This design was run with a modified .lib file in place of the original IHP SG13G2 PDK's. Gate delays, capacitances and power were changed (see the excerpt below), so these are not the results of the original IHP SG13G2. The PDK's .lef, .gds and wire RC files are unchanged.

--- config.mk ---
export PLATFORM = ihp-sg13g2
export DESIGN_NAME = noc_ring_router
export DESIGN_NICKNAME = d
export VERILOG_FILES = /design/src/rtl/noc_ring_router.sv
export SDC_FILE = /design/constraint.sdc
export NUM_CORES = 1
export LEC_CHECK = 0
export BUFFER_PORTS_ARGS = -buffer_cell sg13g2_buf_2
export CAP_MARGIN = 20
export CELL_PAD_IN_SITES_DETAIL_PLACEMENT = 1
export CELL_PAD_IN_SITES_GLOBAL_PLACEMENT = 2
export CORE_UTILIZATION = 30
export DETAILED_ROUTE_END_ITERATION = 8
export LIB_FILES = /design/modified/sg13g2_stdcell_typ_1p20V_25C.lib
export PLACE_DENSITY_LB_ADDON = 0.1
export REMOVE_ABC_BUFFERS = 1
export SYNTH_ARGS = -nofsm -noshare
export SYNTH_HDL_FRONTEND = slang
export SYNTH_SLANG_ARGS = --single-unit
--- constraint.sdc ---
create_clock -name clk -period 6.1 [get_ports clk]
set_clock_uncertainty 0.1 [all_clocks]
set_input_delay 0.305 -clock clk [delete_from_list [all_inputs] [get_ports clk]]
set_output_delay 0.305 -clock clk [all_outputs]
set_load 0.03 [all_outputs]
--- src/rtl/noc_ring_router.sv ---
// ============================================================================
//  Module   : noc_ring_router
//  Purpose  : Bidirectional-ring NoC router node with East, West and Local
//             ports. Each input has its own FIFO. Each output has its own
//             round-robin arbiter. Multicast flits are split per output
//             direction, and a partially granted head keeps only the
//             destinations that are still undelivered, so no node receives
//             a flit twice.
//  Revision : 1.0 - initial release
// ----------------------------------------------------------------------------
//  Port index in every packed vector: 0 = East, 1 = West, 2 = Local.
//  Flit format: bit 0 valid, bits [NODES:1] destination mask
//               (bit n+1 = node n), upper bits payload.
//
//  Ports
//    clk         in   clock
//    rst_n       in   asynchronous active-low reset
//    write_i     in   [3]          per-input flit write strobe
//    data_i      in   [3*WIDTH]    per-input flit
//    full_o      out  [3]          per-input stop to upstream (registered)
//    overflow_o  out  [3]          sticky: write arrived while FIFO was full
//    full_i      in   [3]          per-output stop from downstream
//    write_o     out  [3]          per-output flit strobe (registered)
//    data_o      out  [3*WIDTH]    per-output flit (registered)
//    flit_cnt_o  out  [3*16]       saturating write_o pulse counters
//                                  (only with NOC_RING_STATS_EN defined)
//
//  Build option: NOC_RING_STATS_EN adds the per-output flit counters.
// ============================================================================
`default_nettype none

module noc_ring_router #(
    parameter int WIDTH   = 16,
    parameter int DEPTH   = 8,
    parameter int NODES   = 4,
    parameter int NODE_ID = 0
) (
    input  logic                 clk,
    input  logic                 rst_n,
    input  logic [2:0]           write_i,
    input  logic [3*WIDTH-1:0]   data_i,
    output logic [2:0]           full_o,
    output logic [2:0]           overflow_o,
    input  logic [2:0]           full_i,
    output logic [2:0]           write_o,
    output logic [3*WIDTH-1:0]   data_o
`ifdef NOC_RING_STATS_EN
    ,
    output logic [3*16-1:0]      flit_cnt_o
`endif
);

    localparam int AW = $clog2(DEPTH);
    localparam logic [AW:0] c_DEPTH_CNT = (AW+1)'(DEPTH);
    // Two entries of slack cover the registered full_o -> upstream round trip.
    localparam logic [AW:0] c_FULL_CNT  = (AW+1)'(DEPTH - 2);

    // Per-output set of destination nodes reached through that output.
    // Clockwise distance 0 is local, 1..NODES/2 goes East (tie goes East),
    // anything farther goes West.
    function automatic logic [2:0][NODES-1:0] f_dirmask();
        logic [2:0][NODES-1:0] m;
        int                    d;
        m = '0;
        for (int n = 0; n < NODES; n++) begin
            d = (n - NODE_ID + NODES) % NODES;
            if (d == 0)
                m[2][n] = 1'b1;
            else if (d <= NODES / 2)
                m[0][n] = 1'b1;
            else
                m[1][n] = 1'b1;
        end
        return m;
    endfunction

    localparam logic [2:0][NODES-1:0] c_DIRMASK = f_dirmask();

    function automatic logic [1:0] f_inc3(input logic [1:0] v);
        return (v == 2'd2) ? 2'd0 : v + 2'd1;
    endfunction

    // ------------------------------------------------------------------
    // State
    // ------------------------------------------------------------------
    logic [WIDTH-1:0]        r_mem [3][DEPTH];
    logic [2:0][AW-1:0]      r_wptr;
    logic [2:0][AW-1:0]      r_rptr;
    logic [2:0][AW:0]        r_cnt;
    logic [2:0]              r_full;
    logic [2:0]              r_ovf;
    logic [2:0][1:0]         r_rrptr;   // round-robin pointer per output
    logic [2:0]              r_write;
    logic [2:0][WIDTH-1:0]   r_data;

    // ------------------------------------------------------------------
    // Combinational signals
    // ------------------------------------------------------------------
    logic [2:0][WIDTH-1:0]   w_head;
    logic [2:0]              w_live;
    logic [2:0][NODES-1:0]   w_hmask;
    logic [2:0][2:0]         w_req;     // [input][output]
    logic [2:0][2:0]         w_gnt;     // [output][input]
    logic [2:0]              w_gany;
    logic [2:0][1:0]         w_gsel;
    logic [1:0]              w_idx;
    logic [2:0][WIDTH-1:0]   w_fork;
    logic [2:0][NODES-1:0]   w_clr;
    logic [2:0][NODES-1:0]   w_resid;
    logic [2:0]              w_pop;
    logic [2:0]              w_push;
    logic [2:0][AW:0]        w_cnt_nxt;

    // Head inspection and per-output requests.
    always_comb begin
        w_head  = '0;
        w_live  = '0;
        w_hmask = '0;
        w_req   = '0;
        for (int i = 0; i < 3; i++) begin
            w_head[i]  = r_mem[i][r_rptr[i]];
            w_live[i]  = (r_cnt[i] != '0);
            w_hmask[i] = w_head[i][NODES:1];
            for (int o = 0; o < 3; o++)
                w_req[i][o] = w_live[i] & w_head[i][0] &
                              (|(w_hmask[i] & c_DIRMASK[o]));
        end
    end

    // Round-robin arbitration per output: search pointer, +1, +2.
    always_comb begin
        w_gnt  = '0;
        w_gany = '0;
        w_gsel = '0;
        w_idx  = '0;
        for (int o = 0; o < 3; o++) begin
            w_idx = r_rrptr[o];
            for (int k = 0; k < 3; k++) begin
                if (!full_i[o] && !w_gany[o] && w_req[w_idx][o]) begin
                    w_gnt[o][w_idx] = 1'b1;
                    w_gany[o]       = 1'b1;
                    w_gsel[o]       = w_idx;
                end
                w_idx = f_inc3(w_idx);
            end
        end
    end

    // Fork: each output carries only the destinations routed through it.
    // Any destinations granted this cycle are removed from the head's mask.
    always_comb begin
        w_fork    = '0;
        w_clr     = '0;
        w_resid   = '0;
        w_pop     = '0;
        w_push    = '0;
        w_cnt_nxt = '0;
        for (int o = 0; o < 3; o++) begin
            w_fork[o]          = w_head[w_gsel[o]];
            w_fork[o][NODES:1] = w_hmask[w_gsel[o]] & c_DIRMASK[o];
        end
        for (int i = 0; i < 3; i++) begin
            for (int o = 0; o < 3; o++)
                if (w_gnt[o][i])
                    w_clr[i] = w_clr[i] | c_DIRMASK[o];
            w_resid[i] = w_hmask[i] & ~w_clr[i];
            // Invalid or empty-mask heads fall out here too (residual is 0
            // or valid is 0), which discards them without any output.
            w_pop[i]   = w_live[i] & (~w_head[i][0] | (w_resid[i] == '0));
            w_push[i]  = write_i[i] & (r_cnt[i] != c_DEPTH_CNT);
            case ({w_push[i], w_pop[i]})
                2'b10:   w_cnt_nxt[i] = r_cnt[i] + (AW+1)'(1);
                2'b01:   w_cnt_nxt[i] = r_cnt[i] - (AW+1)'(1);
                default: w_cnt_nxt[i] = r_cnt[i];
            endcase
        end
    end

    // ------------------------------------------------------------------
    // Sequential state
    // ------------------------------------------------------------------
    always_ff @(posedge clk or negedge rst_n) begin
        if (!rst_n) begin
            for (int i = 0; i < 3; i++)
                for (int e = 0; e < DEPTH; e++)
                    r_mem[i][e] <= '0;
            r_wptr  <= '0;
            r_rptr  <= '0;
            r_cnt   <= '0;
            r_full  <= '0;
            r_ovf   <= '0;
            r_rrptr <= '0;
            r_write <= '0;
            r_data  <= '0;
        end else begin
            for (int i = 0; i < 3; i++) begin
                // A residual write targets the head slot. A push targets the
                // tail slot. The two slots are never the same while both
                // can happen, because the FIFO is then neither empty nor full.
                if (w_pop[i])
                    r_rptr[i] <= r_rptr[i] + AW'(1);
                else if (w_live[i])
                    r_mem[i][r_rptr[i]][NODES:1] <= w_resid[i];
                if (w_push[i]) begin
                    r_mem[i][r_wptr[i]] <= data_i[i*WIDTH +: WIDTH];
                    r_wptr[i]           <= r_wptr[i] + AW'(1);
                end
                if (write_i[i] && !w_push[i])
                    r_ovf[i] <= 1'b1;
                r_cnt[i]  <= w_cnt_nxt[i];
                r_full[i] <= (w_cnt_nxt[i] >= c_FULL_CNT);
            end
            for (int o = 0; o < 3; o++) begin
                r_write[o] <= w_gany[o];
                if (w_gany[o]) begin
                    r_data[o]  <= w_fork[o];
                    r_rrptr[o] <= f_inc3(w_gsel[o]);
                end
            end
        end
    end

    assign full_o     = r_full;
    assign overflow_o = r_ovf;
    assign write_o    = r_write;
    assign data_o     = r_data;

`ifdef NOC_RING_STATS_EN
    logic [2:0][15:0] r_flit_cnt;

    always_ff @(posedge clk or negedge rst_n) begin
        if (!rst_n) begin
            r_flit_cnt <= '0;
        end else begin
            for (int o = 0; o < 3; o++)
                if (w_gany[o] && (r_flit_cnt[o] != 16'hFFFF))
                    r_flit_cnt[o] <= r_flit_cnt[o] + 16'd1;
        end
    end

    assign flit_cnt_o = r_flit_cnt;
`endif

endmodule

`default_nettype wire

--- ihp-sg13g2_excerpts/config.mk ---
# Excerpt of ihp-sg13g2/config.mk
# The design's config.mk overrides what is set with ?=.
export DONT_USE_CELLS += \
sg13g2_lgcp_1 \
sg13g2_sighold \
sg13g2_slgcp_1 \
sg13g2_dfrbp_2
export IO_PLACER_V ?= Metal2
export IO_PLACER_H ?= Metal3
export MIN_ROUTING_LAYER    ?= Metal2
export MAX_ROUTING_LAYER    ?= Metal5
--- ihp-sg13g2_excerpts/tech.lef ---
# Excerpt of ihp-sg13g2/lef/sg13g2_tech.lef
LAYER Metal2
  TYPE ROUTING ;
  DIRECTION VERTICAL ;
  PITCH 0.48 ;
  WIDTH 0.20 ;
END Metal2
LAYER Metal3
  TYPE ROUTING ;
  DIRECTION HORIZONTAL ;
  PITCH 0.42 ;
  WIDTH 0.20 ;
END Metal3
LAYER Metal4
  TYPE ROUTING ;
  DIRECTION VERTICAL ;
  PITCH 0.48 ;
  WIDTH 0.20 ;
END Metal4
LAYER Metal5
  TYPE ROUTING ;
  DIRECTION HORIZONTAL ;
  PITCH 0.42 ;
  WIDTH 0.20 ;
END Metal5
# Excerpt of ihp-sg13g2/lef/sg13g2_stdcell.lef
SITE CoreSite
  CLASS CORE ;
  SIZE 0.48 BY 3.78 ;
END CoreSite
--- ihp-sg13g2_excerpts/setRC.tcl ---
# Excerpt of ihp-sg13g2/setRC.tcl
# Resistance in kohm and capacitance in pF, per um of wire. Final timing uses extracted values instead.
set_layer_rc -layer Metal2 -resistance 2.53519E-03 -capacitance 1.69121E-04
set_layer_rc -layer Metal3 -resistance 1.54329E-03 -capacitance 1.82832E-04
set_layer_rc -layer Metal4 -resistance 6.31424E-04 -capacitance 1.66454E-04
set_layer_rc -layer Metal5 -resistance 6.84051E-04 -capacitance 8.57431E-05
set_wire_rc -signal -resistance 2.07259E-03 -capacitance 1.73072E-04
set_wire_rc -clock -resistance 2.48603E-03 -capacitance 1.44812E-04
--- ihp-sg13g2_excerpts/modified/cells.lib ---
/* modified .lib: these are not the original PDK's values */
/* An excerpt, not the whole library; the values are the modified ones that the flow read. It holds,
   for a selection of cell families, the type with the most instances after synthesis of run 1. It
   also covers part of the worst setup path after layout of run 1. Delay tables are given for some
   arcs of that path, cut to the rows and columns near its slews and loads. Of an arc's conditions,
   only those that set its delay on the path are kept. Further tables are examples, with their first
   few index points only. Other cells, attributes and tables are omitted. */
/* /design/modified/sg13g2_stdcell_typ_1p20V_25C.lib (modified) */
library (sg13g2_stdcell_typ_1p20V_25C) {
  delay_model : table_lookup;
  capacitive_load_unit (1,pf);
  leakage_power_unit : "1pW";
  time_unit : "1ns";
  voltage_unit : "1V";
  nom_voltage : 1.2;
  power_lut_template (POWER_7x7ds1) {
    variable_1 : input_transition_time;
    variable_2 : total_output_net_capacitance;
  }
  lu_table_template (TIMING_DELAY_7x7ds1) {
    variable_1 : input_net_transition;
    variable_2 : total_output_net_capacitance;
  }
  power_lut_template (passive_POWER_7x1ds1) {
    variable_1 : input_transition_time;
  }
  cell (sg13g2_a22oi_1) {
    area : 10.8486;
    cell_leakage_power : 213.852;
    pin (Y) {
      direction : "output";
      function : "!((A1*A2)+(B1*B2))";
      max_capacitance : 0.3;
      timing () {
        related_pin : "A2";
        timing_sense : negative_unate;
        timing_type : combinational;
        when : "(A1 * B1)";
        cell_fall (TIMING_DELAY_7x7ds1) {
          index_1 ("0.0186, 0.0966");
          index_2 ("0.001, 0.0234, 0.039");
          values ( \
            "0.0716058, 0.212161, 0.307183", \
            "0.116285, 0.267412, 0.363029" \
          );
        }
      }
      internal_power () {
        related_pin : "B2";
        rise_power (POWER_7x7ds1) {
          index_1 ("0.0186, 0.0966, 0.174");
          index_2 ("0.001, 0.0234");
          values ( \
            "0.00174652, 0.00191144", \
            "0.00156779, 0.00175883", \
            "0.00160316, 0.00174573" \
          );
        }
      }
    }
    pin (A1) {
      direction : "input";
      capacitance : 0.00319672;
    }
    pin (A2) {
      direction : "input";
      capacitance : 0.00318856;
    }
    pin (B1) {
      direction : "input";
      capacitance : 0.00312901;
    }
    pin (B2) {
      direction : "input";
      capacitance : 0.00310585;
    }
  }
  cell (sg13g2_and2_1) {
    area : 9.072;
    cell_leakage_power : 284.853;
    pin (X) {
      direction : "output";
      function : "(A*B)";
      max_capacitance : 0.3;
      timing () {
        related_pin : "A";
        timing_sense : positive_unate;
        timing_type : combinational;
        cell_rise (TIMING_DELAY_7x7ds1) {
          index_1 ("0.0186, 0.0966, 0.174");
          index_2 ("0.001, 0.0234, 0.039");
          values ( \
            "0.0868497, 0.176957, 0.234208", \
            "0.129018, 0.220401, 0.277552", \
            "0.15669, 0.249155, 0.306603" \
          );
        }
      }
    }
    pin (A) {
      direction : "input";
      capacitance : 0.00261884;
    }
    pin (B) {
      direction : "input";
      capacitance : 0.0026122;
    }
  }
  cell (sg13g2_buf_1) {
    area : 7.2576;
    cell_leakage_power : 124.658;
    pin (X) {
      direction : "output";
      function : "A";
      max_capacitance : 0.3;
      timing () {
        related_pin : "A";
        timing_sense : positive_unate;
        timing_type : combinational;
        cell_rise (TIMING_DELAY_7x7ds1) {
          index_1 ("0.174, 0.3294");
          index_2 ("0.0234, 0.039, 0.0648, 0.108");
          values ( \
            "0.175902, 0.220773, 0.294867, 0.418646", \
            "0.208785, 0.253572, 0.327331, 0.450964" \
          );
        }
      }
    }
    pin (A) {
      direction : "input";
      capacitance : 0.0026708;
    }
  }
  cell (sg13g2_dfrbpq_1) {
    area : 48.9888;
    cell_leakage_power : 719.828;
    pin (Q) {
      direction : "output";
      function : "IQ";
      max_capacitance : 0.3;
      timing () {
        related_pin : "CLK";
        timing_sense : non_unate;
        timing_type : rising_edge;
        cell_rise (TIMING_DELAY_7x7ds1) {
          index_1 ("0.0186, 0.0966, 0.174");
          index_2 ("0.039, 0.0648, 0.108");
          values ( \
            "0.415849, 0.528685, 0.716366", \
            "0.47592, 0.588194, 0.775999", \
            "0.516013, 0.62827, 0.816017" \
          );
        }
      }
    }
    pin (CLK) {
      direction : "input";
      capacitance : 0.00335131;
      internal_power () {
        rise_power (passive_POWER_7x1ds1) {
          index_1 ("0.0186, 0.0966, 0.174");
          values ( \
            "0.0079537, 0.00767556, 0.00769457" \
          );
        }
      }
    }
    pin (D) {
      direction : "input";
      capacitance : 0.00171774;
    }
    pin (RESET_B) {
      direction : "input";
      capacitance : 0.00615486;
    }
    ff (IQ,IQN) {
      clear : "RESET_B'";
      clocked_on : "CLK";
      next_state : "D";
    }
  }
  cell (sg13g2_inv_1) {
    area : 5.4432;
    cell_leakage_power : 88.8345;
    pin (Y) {
      direction : "output";
      function : "!(A)";
      max_capacitance : 0.3;
      timing () {
        related_pin : "A";
        timing_sense : negative_unate;
        timing_type : combinational;
        cell_rise (TIMING_DELAY_7x7ds1) {
          index_1 ("0.0186, 0.0966");
          index_2 ("0.001, 0.0234");
          values ( \
            "0.0187139, 0.0772562", \
            "0.0362484, 0.115915" \
          );
        }
      }
    }
    pin (A) {
      direction : "input";
      capacitance : 0.00306817;
    }
  }
  cell (sg13g2_mux2_1) {
    area : 18.144;
    cell_leakage_power : 337.484;
    pin (X) {
      direction : "output";
      function : "(!S*A0)+(S*A1)";
      max_capacitance : 0.3;
      timing () {
        related_pin : "A1";
        timing_sense : positive_unate;
        timing_type : combinational;
        cell_fall (TIMING_DELAY_7x7ds1) {
          index_1 ("0.0186, 0.0966, 0.174");
          index_2 ("0.001, 0.0234");
          values ( \
            "0.107663, 0.190662", \
            "0.142829, 0.226925", \
            "0.169496, 0.25595" \
          );
        }
      }
      internal_power () {
        related_pin : "S";
        rise_power (POWER_7x7ds1) {
          index_1 ("0.0186, 0.0966");
          index_2 ("0.001, 0.0234, 0.039");
          values ( \
            "0.00934907, 0.00974109, 0.00976942", \
            "0.00925499, 0.00962713, 0.00968728" \
          );
        }
      }
    }
    pin (A0) {
      direction : "input";
      capacitance : 0.00239127;
    }
    pin (A1) {
      direction : "input";
      capacitance : 0.00248076;
    }
    pin (S) {
      direction : "input";
      capacitance : 0.00434327;
    }
  }
  cell (sg13g2_nand2_1) {
    area : 7.2576;
    cell_leakage_power : 103.182;
    pin (Y) {
      direction : "output";
      function : "!(A*B)";
      max_capacitance : 0.3;
    }
    pin (A) {
      direction : "input";
      capacitance : 0.00334768;
    }
    pin (B) {
      direction : "input";
      capacitance : 0.00345462;
    }
  }
  cell (sg13g2_nand2_2) {
    area : 10.8864;
    pin (Y) {
      direction : "output";
      function : "!(A*B)";
      max_capacitance : 0.6;
      timing () {
        related_pin : "A";
        timing_sense : negative_unate;
        timing_type : combinational;
        cell_rise (TIMING_DELAY_7x7ds1) {
          index_1 ("0.174, 0.3294");
          index_2 ("0.001, 0.0468, 0.078");
          values ( \
            "0.0455276, 0.154815, 0.202495", \
            "0.0557231, 0.204582, 0.264643" \
          );
        }
      }
    }
    pin (A) {
      direction : "input";
      capacitance : 0.00648628;
    }
    pin (B) {
      direction : "input";
      capacitance : 0.00662723;
    }
  }
  cell (sg13g2_nor2_1) {
    area : 7.2576;
    cell_leakage_power : 124.385;
    pin (Y) {
      direction : "output";
      function : "!(A+B)";
      max_capacitance : 0.3;
    }
    pin (A) {
      direction : "input";
      capacitance : 0.00370963;
    }
    pin (B) {
      direction : "input";
      capacitance : 0.00356125;
    }
  }
  cell (sg13g2_nor3_1) {
    area : 9.072;
    pin (Y) {
      direction : "output";
      function : "!(A+B+C)";
      max_capacitance : 0.3;
      timing () {
        related_pin : "C";
        timing_sense : negative_unate;
        timing_type : combinational;
        cell_fall (TIMING_DELAY_7x7ds1) {
          index_1 ("0.174, 0.3294");
          index_2 ("0.001, 0.0234, 0.039");
          values ( \
            "0.0741648, 0.190696, 0.243465", \
            "0.0932459, 0.254076, 0.322247" \
          );
        }
      }
    }
    pin (A) {
      direction : "input";
      capacitance : 0.0036734;
    }
    pin (B) {
      direction : "input";
      capacitance : 0.00368716;
    }
    pin (C) {
      direction : "input";
      capacitance : 0.00353649;
    }
  }
  cell (sg13g2_o21ai_1) {
    area : 9.072;
    cell_leakage_power : 132.972;
    pin (Y) {
      direction : "output";
      function : "!((A1+A2)*B1)";
      max_capacitance : 0.3;
      timing () {
        related_pin : "A1";
        timing_sense : negative_unate;
        timing_type : combinational;
        cell_rise (TIMING_DELAY_7x7ds1) {
          index_1 ("0.0186, 0.0966");
          index_2 ("0.001, 0.0234, 0.039");
          values ( \
            "0.0848887, 0.284006, 0.42035", \
            "0.121092, 0.325161, 0.461863" \
          );
        }
      }
    }
    pin (A1) {
      direction : "input";
      capacitance : 0.00276467;
    }
    pin (A2) {
      direction : "input";
      capacitance : 0.00273929;
    }
    pin (B1) {
      direction : "input";
      capacitance : 0.0026319;
    }
  }
  cell (sg13g2_or2_1) {
    area : 9.072;
    cell_leakage_power : 140.172;
    pin (X) {
      direction : "output";
      function : "(A+B)";
      max_capacitance : 0.3;
    }
    pin (A) {
      direction : "input";
      capacitance : 0.00199969;
    }
    pin (B) {
      direction : "input";
      capacitance : 0.00186067;
    }
  }
  cell (sg13g2_or4_1) {
    area : 14.5152;
    pin (X) {
      direction : "output";
      function : "(A+B+C+D)";
      max_capacitance : 0.3;
      timing () {
        related_pin : "C";
        timing_sense : positive_unate;
        timing_type : combinational;
        cell_fall (TIMING_DELAY_7x7ds1) {
          index_1 ("0.174, 0.3294");
          index_2 ("0.0648, 0.108");
          values ( \
            "0.571842, 0.710457", \
            "0.625714, 0.765586" \
          );
        }
      }
    }
    pin (A) {
      direction : "input";
      capacitance : 0.00209616;
    }
    pin (B) {
      direction : "input";
      capacitance : 0.00202269;
    }
    pin (C) {
      direction : "input";
      capacitance : 0.00199616;
    }
    pin (D) {
      direction : "input";
      capacitance : 0.00192965;
    }
  }
  cell (sg13g2_tielo) {
    area : 7.2576;
    cell_leakage_power : 69.9961;
    pin (L_LO) {
      direction : "output";
      function : "0";
    }
  }
  cell (sg13g2_xnor2_1) {
    area : 14.5152;
    cell_leakage_power : 196.715;
    pin (Y) {
      direction : "output";
      function : "!(A^B)";
      max_capacitance : 0.3;
      timing () {
        related_pin : "A";
        timing_sense : non_unate;
        timing_type : combinational;
        cell_rise (TIMING_DELAY_7x7ds1) {
          index_1 ("0.0186, 0.0966, 0.174");
          index_2 ("0.001, 0.0234");
          values ( \
            "0.0663632, 0.227426", \
            "0.0999641, 0.266671", \
            "0.120838, 0.300568" \
          );
        }
      }
    }
    pin (A) {
      direction : "input";
      capacitance : 0.00539692;
    }
    pin (B) {
      direction : "input";
      capacitance : 0.00488478;
    }
  }
}
# results with the modified .lib
Cells and area after synthesis of run 1, for the excerpt's cell types
- cells by type (cell type ; number ; area (µm²)):
    dfrbpq_1 ; 469 ; 22975.7
    mux2_1 ; 328 ; 5951.2
    buf_1 ; 238 ; 1727.3
    a22oi_1 ; 183 ; 1985.3
    nor2_1 ; 132 ; 958.0
    o21ai_1 ; 127 ; 1152.1
    nand2_1 ; 123 ; 892.7
    inv_1 ; 70 ; 381.0
    and2_1 ; 55 ; 499.0
    nor3_1 ; 29 ; 263.1
    xnor2_1 ; 16 ; 232.2
    or2_1 ; 11 ; 99.8
    nand2_2 ; 9 ; 98.0
    or4_1 ; 6 ; 87.1
    tielo ; 1 ; 7.3
    types not in the excerpt (26) ; 442 ; 5757.1
    all cells ; 2239 ; 43066.9

Slew, load and delay along the final worst setup path of run 1
With extracted wires. A load is pins plus wire; the timer also models wire resistance, so a delay can differ from the table's value at that load.
- kind: register to register
- clock arrival at the launching flip-flop: 0.3931 ns
- arc by arc (cell type ; pins ; edge in and out ; wire delay to the input (ns) ; slew at the input (ns) ; load capacitance (pF) ; cell delay (ns)):
    dfrbpq_1 ; CLK->Q ; rise->rise ; 0.0000 ; 0.0262 ; 0.0412 ; 0.4311
    buf_1 ; A->X ; rise->rise ; 0.0002 ; 0.2700 ; 0.0614 ; 0.3043
    buf_1 ; A->X ; rise->rise ; 0.0014 ; 0.2619 ; 0.0473 ; 0.2625
    nor2b_1 ; A->Y ; rise->fall ; 0.0007 ; 0.2039 ; 0.0081 ; 0.1129
    mux2_1 ; A1->X ; fall->fall ; 0.0001 ; 0.0788 ; 0.0045 ; 0.1480
    a221oi_1 ; A2->Y ; fall->rise ; 0.0000 ; 0.0442 ; 0.0089 ; 0.2949
    buf_1 ; A->X ; rise->rise ; 0.0001 ; 0.2666 ; 0.0425 ; 0.2496
    nor3_1 ; C->Y ; rise->fall ; 0.0014 ; 0.1842 ; 0.0062 ; 0.1029
    a221oi_1 ; B2->Y ; fall->rise ; 0.0001 ; 0.1765 ; 0.0132 ; 0.4015
    a221oi_1 ; B2->Y ; rise->fall ; 0.0001 ; 0.3604 ; 0.0196 ; 0.3739
    or4_1 ; C->X ; fall->fall ; 0.0003 ; 0.2833 ; 0.0669 ; 0.6149
    buf_1 ; A->X ; fall->fall ; 0.0023 ; 0.3225 ; 0.0627 ; 0.2887
    nand2_2 ; A->Y ; fall->rise ; 0.0003 ; 0.2051 ; 0.0197 ; 0.0953
    a22oi_1 ; A2->Y ; rise->fall ; 0.0002 ; 0.0768 ; 0.0064 ; 0.1408
    a21oi_1 ; A2->Y ; fall->rise ; 0.0001 ; 0.2805 ; 0.0074 ; 0.2414
- data arrival time: 4.4631 ns
- required time: 6.1148 ns
- slack: 1.6517 ns

# results with the modified .lib
==> summary.txt, run 1 <==
Status
  • Status: complete, but fails checks
  • Failing checks: fanout limit

Power and ir drop
  • NetSw: 4880 µW
  • Comb pwr share: 40.1%
  • Sequential Power Share: 39.8%
  • P_leak: 7.33 µW
  • Power per cell area: 270 nW/µm²
  • Max rail drop VDD: 0.00480 V
  • Pint: 7990 µW
  • Sw frac: 37.9%
  • Clock group share of total power: 20.1%

Clocking
  • CTS root buf: buf_16
  • Clock Tree Buf Depth: 3
  • H-Tree Depth: 4
  • Clock latency at the later pin of the worst-skew pair: 0.40 ns
  • Clock sink total: 469
  • Number of CTS-inserted buffers: 76
  • CTS clock-pin slew for the worst setup and hold paths: about 0.030 ns
  • CTS tree: done

Drt
  • DRC viols: 0
  • Antenna viol nets, final: 0
  • Vias: ~18000
  • DR pass1 iterations: 4
  • DR iter-0 viols: 805
  • Drt via density: just over 7
  • Final wirelength: 110 mm
  • Routed WL per cell: 45.3 µm

Synthesis
  • Synth area leaders: dfrbpq_1, mux2_1, a22oi_1, buf_1, mux4_1
  • Number of distinct library cells after synthesis: just over 40
  • Post-Syn Area: 43100 µm²
  • Sequential-to-total area share from yosys stat: around 53%
  • Main synth FF type: dfrbpq_1
  • Post-synthesis register bit count: around 470
  • Post-Synthesis Cells: approximately 2200
  • Avg Inst Size Synth: 19.2 µm²
  • Post-synth top area share: 53.3%
  • Top cell type by total area after synthesis: dfrbpq_1
  • Synth Warn #: 1

Floorplanning
  • Cell Rows: 99
  • Die Span Y: 414 µm
  • Die Wd: 414 µm
  • Tap cells: 0
  • Core ar.: roughly 140000 µm²
  • Starting Density: between 30 and 40%
  • Die area: 171000 µm²
  • # IOs: 113

Placement
  • DP Area: 43400 µm²
  • Gp weighted congestion: 0.509
  • Placed insts: 2301
  • Final HPWL from detailed placement: 82.1 mm
  • Port bufs: 104

GRT
  • Largest net degree at the start of global routing: 17
  • Total GRT Usage: 8.24%
  • Global-route wire length before repair: 160 mm
  • GRT Residual Overflow: 0
  • Initial antenna violation count: 0
  • Vias in the first global route: 19425

Run
  • Max Cap Violations: 0

Setup path
  • Critical Path RT: slightly above 6 ns
  • Worst Path Arrival: 4.46 ns
  • Cell Chain, Critical Path: buf_1, buf_1, nor2b_1, mux2_1, a221oi_1, buf_1, nor3_1, a221oi_1, a221oi_1, or4_1, buf_1, nand2_2, a22oi_1, a21oi_1
  • Startpoint types: register
  • CP max-delay cell: or4_1
  • Critical path type: reg -> reg
  • Critical path endpoint category: register
  • Cell mode on critical path: buf_1
  • Critical Path Fanout Max: 8
  • Critical path buffer and inverter count: 4
  • CP max stage delay: 0.61 ns
  • Cell family with most CP delay: compound AO/OA/AOI/OAI gates

STA
  • Unrepaired setup endpoints after global routing: no
  • Max-fanout violation count: 1
  • Period utilization: 72.9%
  • Final Hold Viols: 0
  • Final number of max-transition violations: 0
  • Fmax: between 200 and 250 MHz
  • Final min period: 4.45 ns
  • Headroom to the max-slew limit: just under 60%
  • Slew @ Worst Pin: 1.06 ns
  • Setup tns final: 0 ns
  • Setup-failing EPs final: 0

Finish
  • N_diodes: 0
  • Final Cell Area: 47700 µm²
  • Layout net count: ~2500
  • Area grow syn2layout: 10.8%
  • Final Util: between 30% and 40%
  • Fin cells: 2419
  • Layout cell share with drive strength beyond 1: 8.76%

Hold path
  • Worst hold-check path type: in -> reg
==> per-stage QoR <==
step | total power (µW) | hold WS (ns) | setup slack, ns
after floorplan | 8420 | 0.316 | 1.04
after global placement | 10300 | 0.301 | 1.89
after detailed placement | 10400 | 0.305 | 1.76
after CTS | 13000 | 0.000867 | 1.61
after global routing | 13700 | 0.00275 | 1.24
final | 12900 | 0.110 | 1.65
==> cells by family (layout without fill, tap and decap cells) <==
kind of cell              after synthesis  count (layout)  share of synthesized area [%]
AOI/OAI and AO/OA                     459             459                           10.8
xor gates and xnor gates               25              25                          0.843
buffers and inverters                 348             521                           6.23
DFF                                   469             469                           53.3
muxes                                 363             363                           16.9
other                                   1               8                         0.0169
and+or+nand+nor                       574             574                           11.9
==> layer usage <==
metal	global-route usage, %	routed length (µm)
Metal3	14.4	52900
Metal5	0	0
Metal2	18.8	55400
Metal4	0.114	1380
==> Yosys cell counts (2+ instances only) <==
| library cell | instances |
|---|---|
| a21oi_1 | 119 |
| xor2_1 | 9 |
| or4_1 | 6 |
| mux2_1 | 328 |
| a221oi_1 | 23 |
| mux4_1 | 35 |
| nor2_1 | 132 |
| a21o_1 | 6 |
| buf_2 | 19 |
| nor3_2 | 6 |
| nor4_1 | 9 |
| a22oi_1 | 183 |
| nand3_1 | 61 |
| nor2b_1 | 41 |
| buf_1 | 238 |
| o21ai_1 | 127 |
| buf_4 | 9 |
| nand2_1 | 123 |
| nor2_2 | 2 |
| dfrbpq_1 | 469 |
| and4_1 | 23 |
| inv_1 | 70 |
| and2_1 | 55 |
| nand3b_1 | 5 |
| xnor2_1 | 16 |
| or3_1 | 6 |
| or2_1 | 11 |
| nor4_2 | 2 |
| and3_1 | 9 |
| nand2_2 | 9 |
| nor3_1 | 29 |
| inv_2 | 2 |
| buf_8 | 9 |
| nand4_1 | 10 |
| nor2b_2 | 2 |
| nand2b_1 | 31 |
==> power groups by stage <==
stage | Combinational, µW | Clock, µW | Sequential, µW
2_1_floorplan | 3280 | 0 | 5140
5_1_grt | 5740 | 2750 | 5260
4_1_cts | 5230 | 2620 | 5150
3_5_place_dp | 5190 | 0 | 5160
6_report | 5160 | 2590 | 5130
3_3_place_gp | 5170 | 0 | 5150
==> tightest hold or removal path: cells and delay by family <==
kind	cells	cell delay [ns]
buffers and inverters	1	0.09
AND/OR/NAND/NOR	2	0.10
==> cell usage in the layout, fill, tap and decap left out, types with 2 or more instances in the layout <==
master,n
xnor2_1,16
nand3_1,61
inv_2,2
nand2_2,9
xor2_1,9
a21o_1,6
nor2b_1,41
nor2b_2,2
or3_1,6
dlygate4sd3_1,36
buf_16,81
nor4_2,2
and2_1,55
nor2_2,2
buf_2,104
a22oi_1,183
mux2_1,328
nand4_1,10
and4_1,23
dfrbpq_1,469
a21oi_1,119
tielo,8
nor4_1,9
nor2_1,132
nand3b_1,5
a221oi_1,23
mux4_1,35
nand2b_1,31
buf_1,227
inv_1,70
nor3_1,29
or2_1,11
o21ai_1,127
and3_1,9
nor3_2,6
nand2_1,123
or4_1,6
==> sequential cells by signal, indices dropped and copies added, names as in the netlist <==
name / count
r_rrptr: 6
full_o: 3
r_mem: 384
r_cnt: 12
r_wptr: 9
data_o: 40
r_rptr: 9
overflow_o: 3
write_o: 3
==> final timing paths <==
path,startpoint,end,cells past startpoint,slack (ns)
max reg2reg,r_rptr[1],r_mem[130],14,1.65
min,write_i[0],overflow_o[0],3,0.11
max in group asynchronous,rst_n,r_mem[79],7,3.82
min in group asynchronous,rst_n,r_mem[219],2,0.44
min reg2reg,overflow_o[1],overflow_o[1],1,0.32
max,r_rptr[1],r_mem[130],14,1.65
==> final cells by class <==
cell class                      count  area (µm²)
Fill cell                        9534       93800
Inverter                           72         396
Sequential cell                   469       23000
Timing Repair Buffer              367        3180
Tie cell                            8        58.1
Clock buffer                       82        3700
Multi-Input combinational cell   1421       17400
==> repair_timing <==
action,4_1_cts,5_1_grt
hold buffers,4,32
setup buffers,0,0
resized for setup,0,0
hold endpoints to repair,14,181
Note: power is estimated with default switching activity, not from simulation.
==> run 2: changes to the inputs <==
ABC_AREA = 1   (was unset)
clock period = 3.9 ns   (was 6.1 ns; I/O delays follow)
# results with the modified .lib
==> run 2 against run 1 <==
Compared with the run above: the run still ends with fanout limit unresolved; synthesized cell count increased by 36%; area after synthesis increased by 2.6%; highest routed layer unchanged; design area increased by 4.0%; global-route usage increased by 0.32 points; total power increased by 50%; sequential share of layout area decreased by 1.9 points; flip-flop and latch count unchanged; critical path type unchanged; via count increased by 21%; register-to-register slack got worse by 1.2 ns; clock power increased by 57%; critical endpoint is now r_mem[371].
==> summary.txt, run 2 <==
Drt
  • Final wirelength: 117 mm (was 110 mm)
  • DRC viols: 0 (unchanged)
  • Metal2 wire length: 59.5 mm (was 55.4 mm)
  • Metal3 wire len: 55.9 mm (was 52.9 mm)
  • Antenna viol nets, final: 0 (unchanged)
  • DR iter-0 viols: 818 (was 805)
  • Drt via density: 6.30 (was 7.24)
  • Vias: 21181 (was 17505)
  • Routed WL per cell: 34.8 µm (was 45.3 µm)
  • WL Metal4: 1.43 mm (was 1.38 mm)
  • DR pass1 iterations: 4 (unchanged)

Finish
  • Register name with the most flops: r_mem (unchanged)
  • Most common cell after layout, fill and taps aside: nand2_1 (was dfrbpq_1)
  • Layout cell share with drive strength beyond 1: 9.67% (was 8.76%)
  • Most frequent cells in the layout: nand2_1, dfrbpq_1, o21ai_1 (was dfrbpq_1, mux2_1, buf_1)
  • Area grow syn2layout: 12.2% (was 10.8%)
  • Layout net count: 3412 (was 2471)
  • N_diodes: 0 (unchanged)
  • Largest register FFs: 384 (unchanged)

Power and ir drop
  • Clock group share of total power: 21.0% (was 20.1%)
  • NetSw: 7970 µW (was 4880 µW)
  • Pint: 11400 µW (was 7990 µW)
  • Sw frac: 41.2% (was 37.9%)
  • Max rail drop VDD: 0.00904 V (was 0.00480 V)
  • P_leak: 7.32 µW (was 7.33 µW)
  • Sequential Power Share: 40.3% (was 39.8%)
  • Comb pwr share: 38.7% (was 40.1%)
  • Power per cell area: 390 nW/µm² (was 270 nW/µm²)

Floorplanning
  • Die Wd: 419 µm (was 414 µm)
  • # IOs: 113 (unchanged)
  • Tap cells: 0 (unchanged)
  • Cell Rows: 101 (was 99)
  • Die area: 175000 µm² (was 171000 µm²)
  • Core ar.: 146000 µm² (was 142000 µm²)
  • Die Span Y: 419 µm (was 414 µm)
  • Starting Density: 30.2% (was 30.4%)

Clocking
  • Setup Buffers After CTS: 0 (unchanged)
  • Clock sink total: 469 (unchanged)
  • Clock latency at the later pin of the worst-skew pair: 0.37 ns (was 0.40 ns)
  • CTS Hold Bufs: 23 (was 4)
  • Number of CTS-inserted buffers: 76 (unchanged)
  • CTS tree: done (unchanged)
  • Clock Tree Buf Depth: 3 (unchanged)
  • H-Tree Depth: 4 (unchanged)
  • CTS clock-pin slew for the worst setup and hold paths: 0.03 ns (about the same)
  • Cts repair resizes: 0 (unchanged)
  • CTS root buf: buf_16 (unchanged)

STA
  • Final Hold Viols: 0 (unchanged)
  • Slew @ Worst Pin: 0.982 ns (was 1.06 ns)
  • Headroom to the max-slew limit: 60.9% (was 57.8%)
  • Unrepaired setup endpoints after global routing: no (unchanged)
  • Setup tns final: 0 ns (unchanged)
  • Max-fanout violation count: 1 (unchanged)
  • Final number of max-transition violations: 0 (unchanged)
  • Fmax: 291 MHz (was 225 MHz)
  • Setup-failing EPs final: 0 (unchanged)
  • Fin Hold WS: 0.0829 ns (was 0.110 ns)
  • Final min period: 3.44 ns (was 4.45 ns)
  • Period utilization: 88.2% (was 72.9%)

GRT
  • Vias in the first global route: 23054 (was 19425)
  • Largest net degree at the start of global routing: 17 (unchanged)
  • GRT Residual Overflow: 0 (unchanged)
  • Total GRT Usage: 8.57% (was 8.24%)
  • Global-route wire length before repair: 174 mm (was 160 mm)
  • Initial antenna violation count: 0 (unchanged)

Setup path
  • Worst Path Arrival: 3.49 ns (was 4.46 ns)
  • Critical path type: reg -> reg (unchanged)
  • Worst R2R Path Depth: 27 (was 14)
  • Critical Path Source: r_rptr[6] (was r_rptr[1])
  • Critical Path RT: 3.95 ns (was 6.11 ns)
  • Startpoint types: register (unchanged)
  • Worst reg2reg path startpoint: r_rptr[6] (was r_rptr[1])
  • Critical Path Fanout Max: 8 (unchanged)
  • Worst R2R Setup Slack: 0.46 ns (was 1.65 ns)
  • Worst setup path endpoint: r_mem[371] (was r_mem[130])
  • RR Endpoint: r_mem[371] (was r_mem[130])
  • Critical path endpoint category: register (unchanged)

Status
  • Status: complete, but fails checks (unchanged)
  • Failing checks: fanout limit (unchanged)

Synthesis
  • Sequential-to-total area share from yosys stat: 52.0% (was 53.3%)
  • Post-Syn Area: 44200 µm² (was 43100 µm²)
  • Avg Inst Size Synth: 14.5 µm² (was 19.2 µm²)
  • Post-Synthesis Cells: 3049 (was 2239)
  • Synth area leaders: dfrbpq_1, nand2_1, o21ai_1, nand3_1, inv_1 (was dfrbpq_1, mux2_1, a22oi_1, buf_1, mux4_1)
  • Main synth FF type: dfrbpq_1 (unchanged)
  • Top-count cell post-synth: nand2_1 (was dfrbpq_1)
  • Synth Warn #: 1 (unchanged)
  • Post-synth top area share: 52.0% (was 53.3%)
  • Number of distinct library cells after synthesis: 33 (was 41)
  • Top cell type by total area after synthesis: dfrbpq_1 (unchanged)
  • Post-synthesis register bit count: 469 (unchanged)
  • Top post-synthesis cells by count: nand2_1, dfrbpq_1, o21ai_1 (was dfrbpq_1, mux2_1, buf_1)

Placement
  • Port bufs: 104 (unchanged)
  • Final HPWL from detailed placement: 90.4 mm (was 82.1 mm)
  • Gp weighted congestion: 0.500 (was 0.509)

Hold path
  • Worst hold-check path type: in -> reg (unchanged)
  • Hold Path Origin: data_i[1] (was write_i[0])

Run
  • Max Cap Violations: 0 (unchanged)
-- run 2: final cells by class --
cell class              instances  area, µm²
fillers                     10572      96800
tie cells                       8       58.1
flip-flops and latches        469      23000
repair buffers                402       3380
multi-input cells            2066      17500
inverters                     333       2020
clock buffers                  82       3700
-- run 2: metrics by stage --
| stage | cells | setup WS (ns) | instance area (µm²) | total power, µW | util (%) |
|---|---|---|---|---|---|
| after floorplan | 2876 | 0.692 | 42600 | 12300 | - |
| after global placement | 3251 | 0.453 | 45500 | 15300 | 31.1 |
| after detailed placement | 3251 | 0.374 | 45500 | 15400 | 31.1 |
| after CTS | 3356 | 0.353 | 49600 | 19600 | 33.9 |
| after global routing | 3360 | 0.0148 | 49600 | 20800 | 33.9 |
| final | 3360 | 0.459 | 49600 | 19300 | 33.9 |
-- run 2: critical path, stage by stage, from the launching register on --
cell      delay [ns]
dfrbpq_1        0.50
nand3_1         0.47
inv_8           0.09
nand2_1         0.09
nand2_1         0.05
nor2_1          0.06
nand2_2         0.07
nand4_1         0.14
nand3_1         0.12
inv_1           0.07
nand2_1         0.05
nor2_2          0.07
nand2_1         0.04
nand3b_1        0.20
nand2_1         0.08
inv_1           0.04
nand3_1         0.05
nand2_2         0.08
nand2_2         0.08
buf_1           0.20
nand2_1         0.10
inv_1           0.06
nand2_1         0.07
inv_1           0.09
nand3_1         0.09
inv_1           0.04
a21oi_1         0.05
o21ai_1         0.08
-- run 2: worst min-delay path by stage --
stage / end / slack, ns / cells after the start
final: r_mem[257] / 0.08 / 3
after global routing: r_mem[196] / 0.004 / 3
after CTS: r_mem[50] / 0.003 / 3
after detailed placement: data_o[33] / 0.30 / 1
after global placement: data_o[20] / 0.29 / 1
after floorplan: overflow_o[0] / 0.23 / 2
-- run 2: routing by layer --
layer / GRT usage [%] / part of all wire, % / vias up
Metal4: 0.0783 / 1.2 / 0
Metal1: - / - / 10844
Metal2: 19.7 / 51 / 10143
Metal3: 14.9 / 48 / 194
Metal5: 0 / 0 / -
-- run 2: kinds of logic (layout without fill, tap and decap cells) --
group           count (synthesis)  after routing  synth area share (%)
simple gates                 1622           1622                  30.0
buf+inv                       513            817                  8.43
flops                         469            469                  52.0
compound gates                430            430                  9.12
xor+xnor                       14             14                 0.460
other cells                     1              8                0.0164
-- run 2: power by group through the flow --
stage / clock network [µW] / registers, µW / logic [µW]
floorplan: 0 / 7770 / 4500
global placement: 0 / 7830 / 7450
detailed placement: 0 / 7840 / 7570
CTS: 4120 / 7820 / 7620
global route: 4310 / 7970 / 8490
finish: 4060 / 7800 / 7480
==> run 3: changes to the inputs <==
HOLD_SLACK_MARGIN = 0.1   (was unset)
# results with the modified .lib
==> run 3 against run 2 <==
Compared with the run above: the flow still finishes with violations (fanout limit); fmax decreased by 0.57%; sequential share of layout area fell by 0.36 points; first-iteration DRC count up 2.2%; hold slack better by 0.17 ns; flip-flop and latch count unchanged; core utilization up 0.27 points; critical path type unchanged; largest power group unchanged.
==> summary.txt, run 3 (synthesis results as in run 2) <==
STA
  • Fmax: 289 MHz (was 291 MHz)
  • Slew @ Worst Pin: 0.937 ns (was 0.982 ns)
  • Period utilization: 88.7% (was 88.2%)
  • Setup tns final: 0 ns (unchanged)
  • Final Hold Viols: 0 (unchanged)
  • Max-fanout violation count: 1 (unchanged)
  • Setup-failing EPs final: 0 (unchanged)
  • Unrepaired setup endpoints after global routing: no (unchanged)
  • Final number of max-transition violations: 0 (unchanged)
  • Headroom to the max-slew limit: 62.6% (was 60.9%)
  • Final min period: 3.46 ns (was 3.44 ns)

Run
  • Max Cap Violations: 0 (unchanged)

Drt
  • Routed WL per cell: 34.5 µm (was 34.8 µm)
  • Metal3 wire len: 56.0 mm (was 55.9 mm)
  • DRC viols: 0 (unchanged)
  • WL Metal4: 1.43 mm (about the same)
  • Metal2 wire length: 59.5 mm (about the same)
  • Final wirelength: 117 mm (about the same)
  • Drt via density: 6.27 (was 6.30)
  • Vias: 21221 (was 21181)
  • DR pass1 iterations: 4 (unchanged)
  • Antenna viol nets, final: 0 (unchanged)
  • DR iter-0 viols: 836 (was 818)

Finish
  • Layout cell share with drive strength beyond 1: 9.60% (was 9.67%)
  • Register name with the most flops: r_mem (unchanged)
  • Filler Cells Inserted: 10540 (was 10572)
  • Most frequent cells in the layout: nand2_1, dfrbpq_1, o21ai_1 (unchanged)
  • N_diodes: 0 (unchanged)
  • Area grow syn2layout: 13.1% (was 12.2%)
  • Largest register FFs: 384 (unchanged)
  • Layout net count: 3436 (was 3412)
  • Most common cell after layout, fill and taps aside: nand2_1 (unchanged)

Hold path
  • Worst hold-check path type: in -> reg (unchanged)

GRT
  • Initial antenna violation count: 0 (unchanged)
  • Vias in the first global route: 23175 (was 23054)
  • GRT Residual Overflow: 0 (unchanged)
  • Global-route wire length before repair: 174 mm (about the same)
  • Largest net degree at the start of global routing: 17 (unchanged)
  • Total GRT Usage: 8.58% (was 8.57%)

Setup path
  • Critical path endpoint category: register (unchanged)
  • Startpoint types: register (unchanged)
  • Critical Path Fanout Max: 8 (unchanged)
  • Critical Path RT: 3.95 ns (about the same)
  • Worst Path Arrival: 3.51 ns (was 3.49 ns)
  • Critical path type: reg -> reg (unchanged)

Clocking
  • Cts repair resizes: 0 (unchanged)
  • CTS tree: done (unchanged)
  • CTS root buf: buf_16 (unchanged)
  • Clock Tree Buf Depth: 3 (unchanged)
  • Clock latency at the later pin of the worst-skew pair: 0.37 ns (about the same)
  • Clock sink total: 469 (unchanged)
  • CTS clock-pin slew for the worst setup and hold paths: 0.03 ns (about the same)
  • H-Tree Depth: 4 (unchanged)
  • Setup Buffers After CTS: 0 (unchanged)
  • Number of CTS-inserted buffers: 76 (unchanged)

Status
  • Failing checks: fanout limit (unchanged)
  • Status: complete, but fails checks (unchanged)

Power and ir drop
  • Max rail drop VDD: 0.00907 V (was 0.00904 V)
  • Design Power: 19300 µW (about the same)
  • Power per cell area: 387 nW/µm² (was 390 nW/µm²)
  • P_leak: 7.31 µW (was 7.32 µW)

Placement
  • Gp weighted congestion: 0.500 (unchanged)
  • Final HPWL from detailed placement: 90.4 mm (unchanged)
  • Port bufs: 104 (unchanged)

Floorplanning
  • Die area: 175000 µm² (unchanged)
  • Core ar.: 146000 µm² (unchanged)
  • Cell Rows: 101 (unchanged)
  • Die Span Y: 419 µm (unchanged)
  • Die Wd: 419 µm (unchanged)
  • # IOs: 113 (unchanged)
  • Tap cells: 0 (unchanged)
  • Starting Density: 30.2% (unchanged)
run 3: cell types whose count changed in the layout (fill, tap and decap cells not counted):
| cell | previous run | this run |
|---|---|---|
| dlygate4sd3_1 | 27 | 51 |
run 3: per-layer routing:
layer | global-route usage [%] | part of all wire [%]
Metal5 | 0 | 0
Metal4 | 0.0735 | 1.2
Metal3 | 14.9 | 48
Metal2 | 19.7 | 51
run 3: repair_timing:
item,in CTS,in global routing
endpoints found under the hold margin,381,0
endpoints found under the setup margin,0,0
hold buffers,51,0
run 3: final timing paths:
kind	slack (ns)	depth (start not counted)	from	to
max	0.44	27	r_rptr[6]	r_mem[371]
min	0.25	5	full_i[1]	r_rrptr[2]
max reg2reg	0.44	27	r_rptr[6]	r_mem[371]
min reg2reg	0.31	1	data_o[16]	data_o[16]
max in group asynchronous	2.34	5	rst_n	r_wptr[6]
min in group asynchronous	0.33	2	rst_n	r_mem[115]
run 3: area by class of cell:
type	instances	area (µm²)	share of cell area, %
clock buffers	82	3700	7.39
tie cells	8	58.1	0.116
inverters	333	2020	4.03
flip-flops and latches	469	23000	45.9
repair buffers	426	3770	7.54
multi-input cells	2066	17500	35.0
run 3: where the power goes:
group,switching [µW],internal [µW]
Clock,1780,2280
Combinational,5270,2210
Sequential,923,6870
run 3: critical path: stages, from the launching register on:
cell and delay, ns:
dfrbpq_1 0.49, nand3_1 0.47, inv_8 0.09, nand2_1 0.10, nand2_1 0.05, nor2_1 0.06
nand2_2 0.07, nand4_1 0.14, nand3_1 0.13, inv_1 0.07, nand2_1 0.05, nor2_2 0.07
nand2_1 0.04, nand3b_1 0.20, nand2_1 0.08, inv_1 0.04, nand3_1 0.05, nand2_2 0.08
nand2_2 0.08, buf_1 0.21, nand2_1 0.10, inv_1 0.06, nand2_1 0.07, inv_1 0.09
nand3_1 0.09, inv_1 0.04, a21oi_1 0.05, o21ai_1 0.07
run 3: per-stage QoR:
stage	std cells	instance area, µm²	hold WS, ns	utilization [%]	worst slack (ns)
after floorplan	2876	42600	0.230	-	0.692
after global placement	3251	45500	0.295	31.1	0.453
after detailed placement	3251	45500	0.300	31.1	0.374
after CTS	3384	50000	0.187	34.2	0.353
after global routing	3384	50000	0.249	34.2	0.0148
final	3384	50000	0.252	34.2	0.440
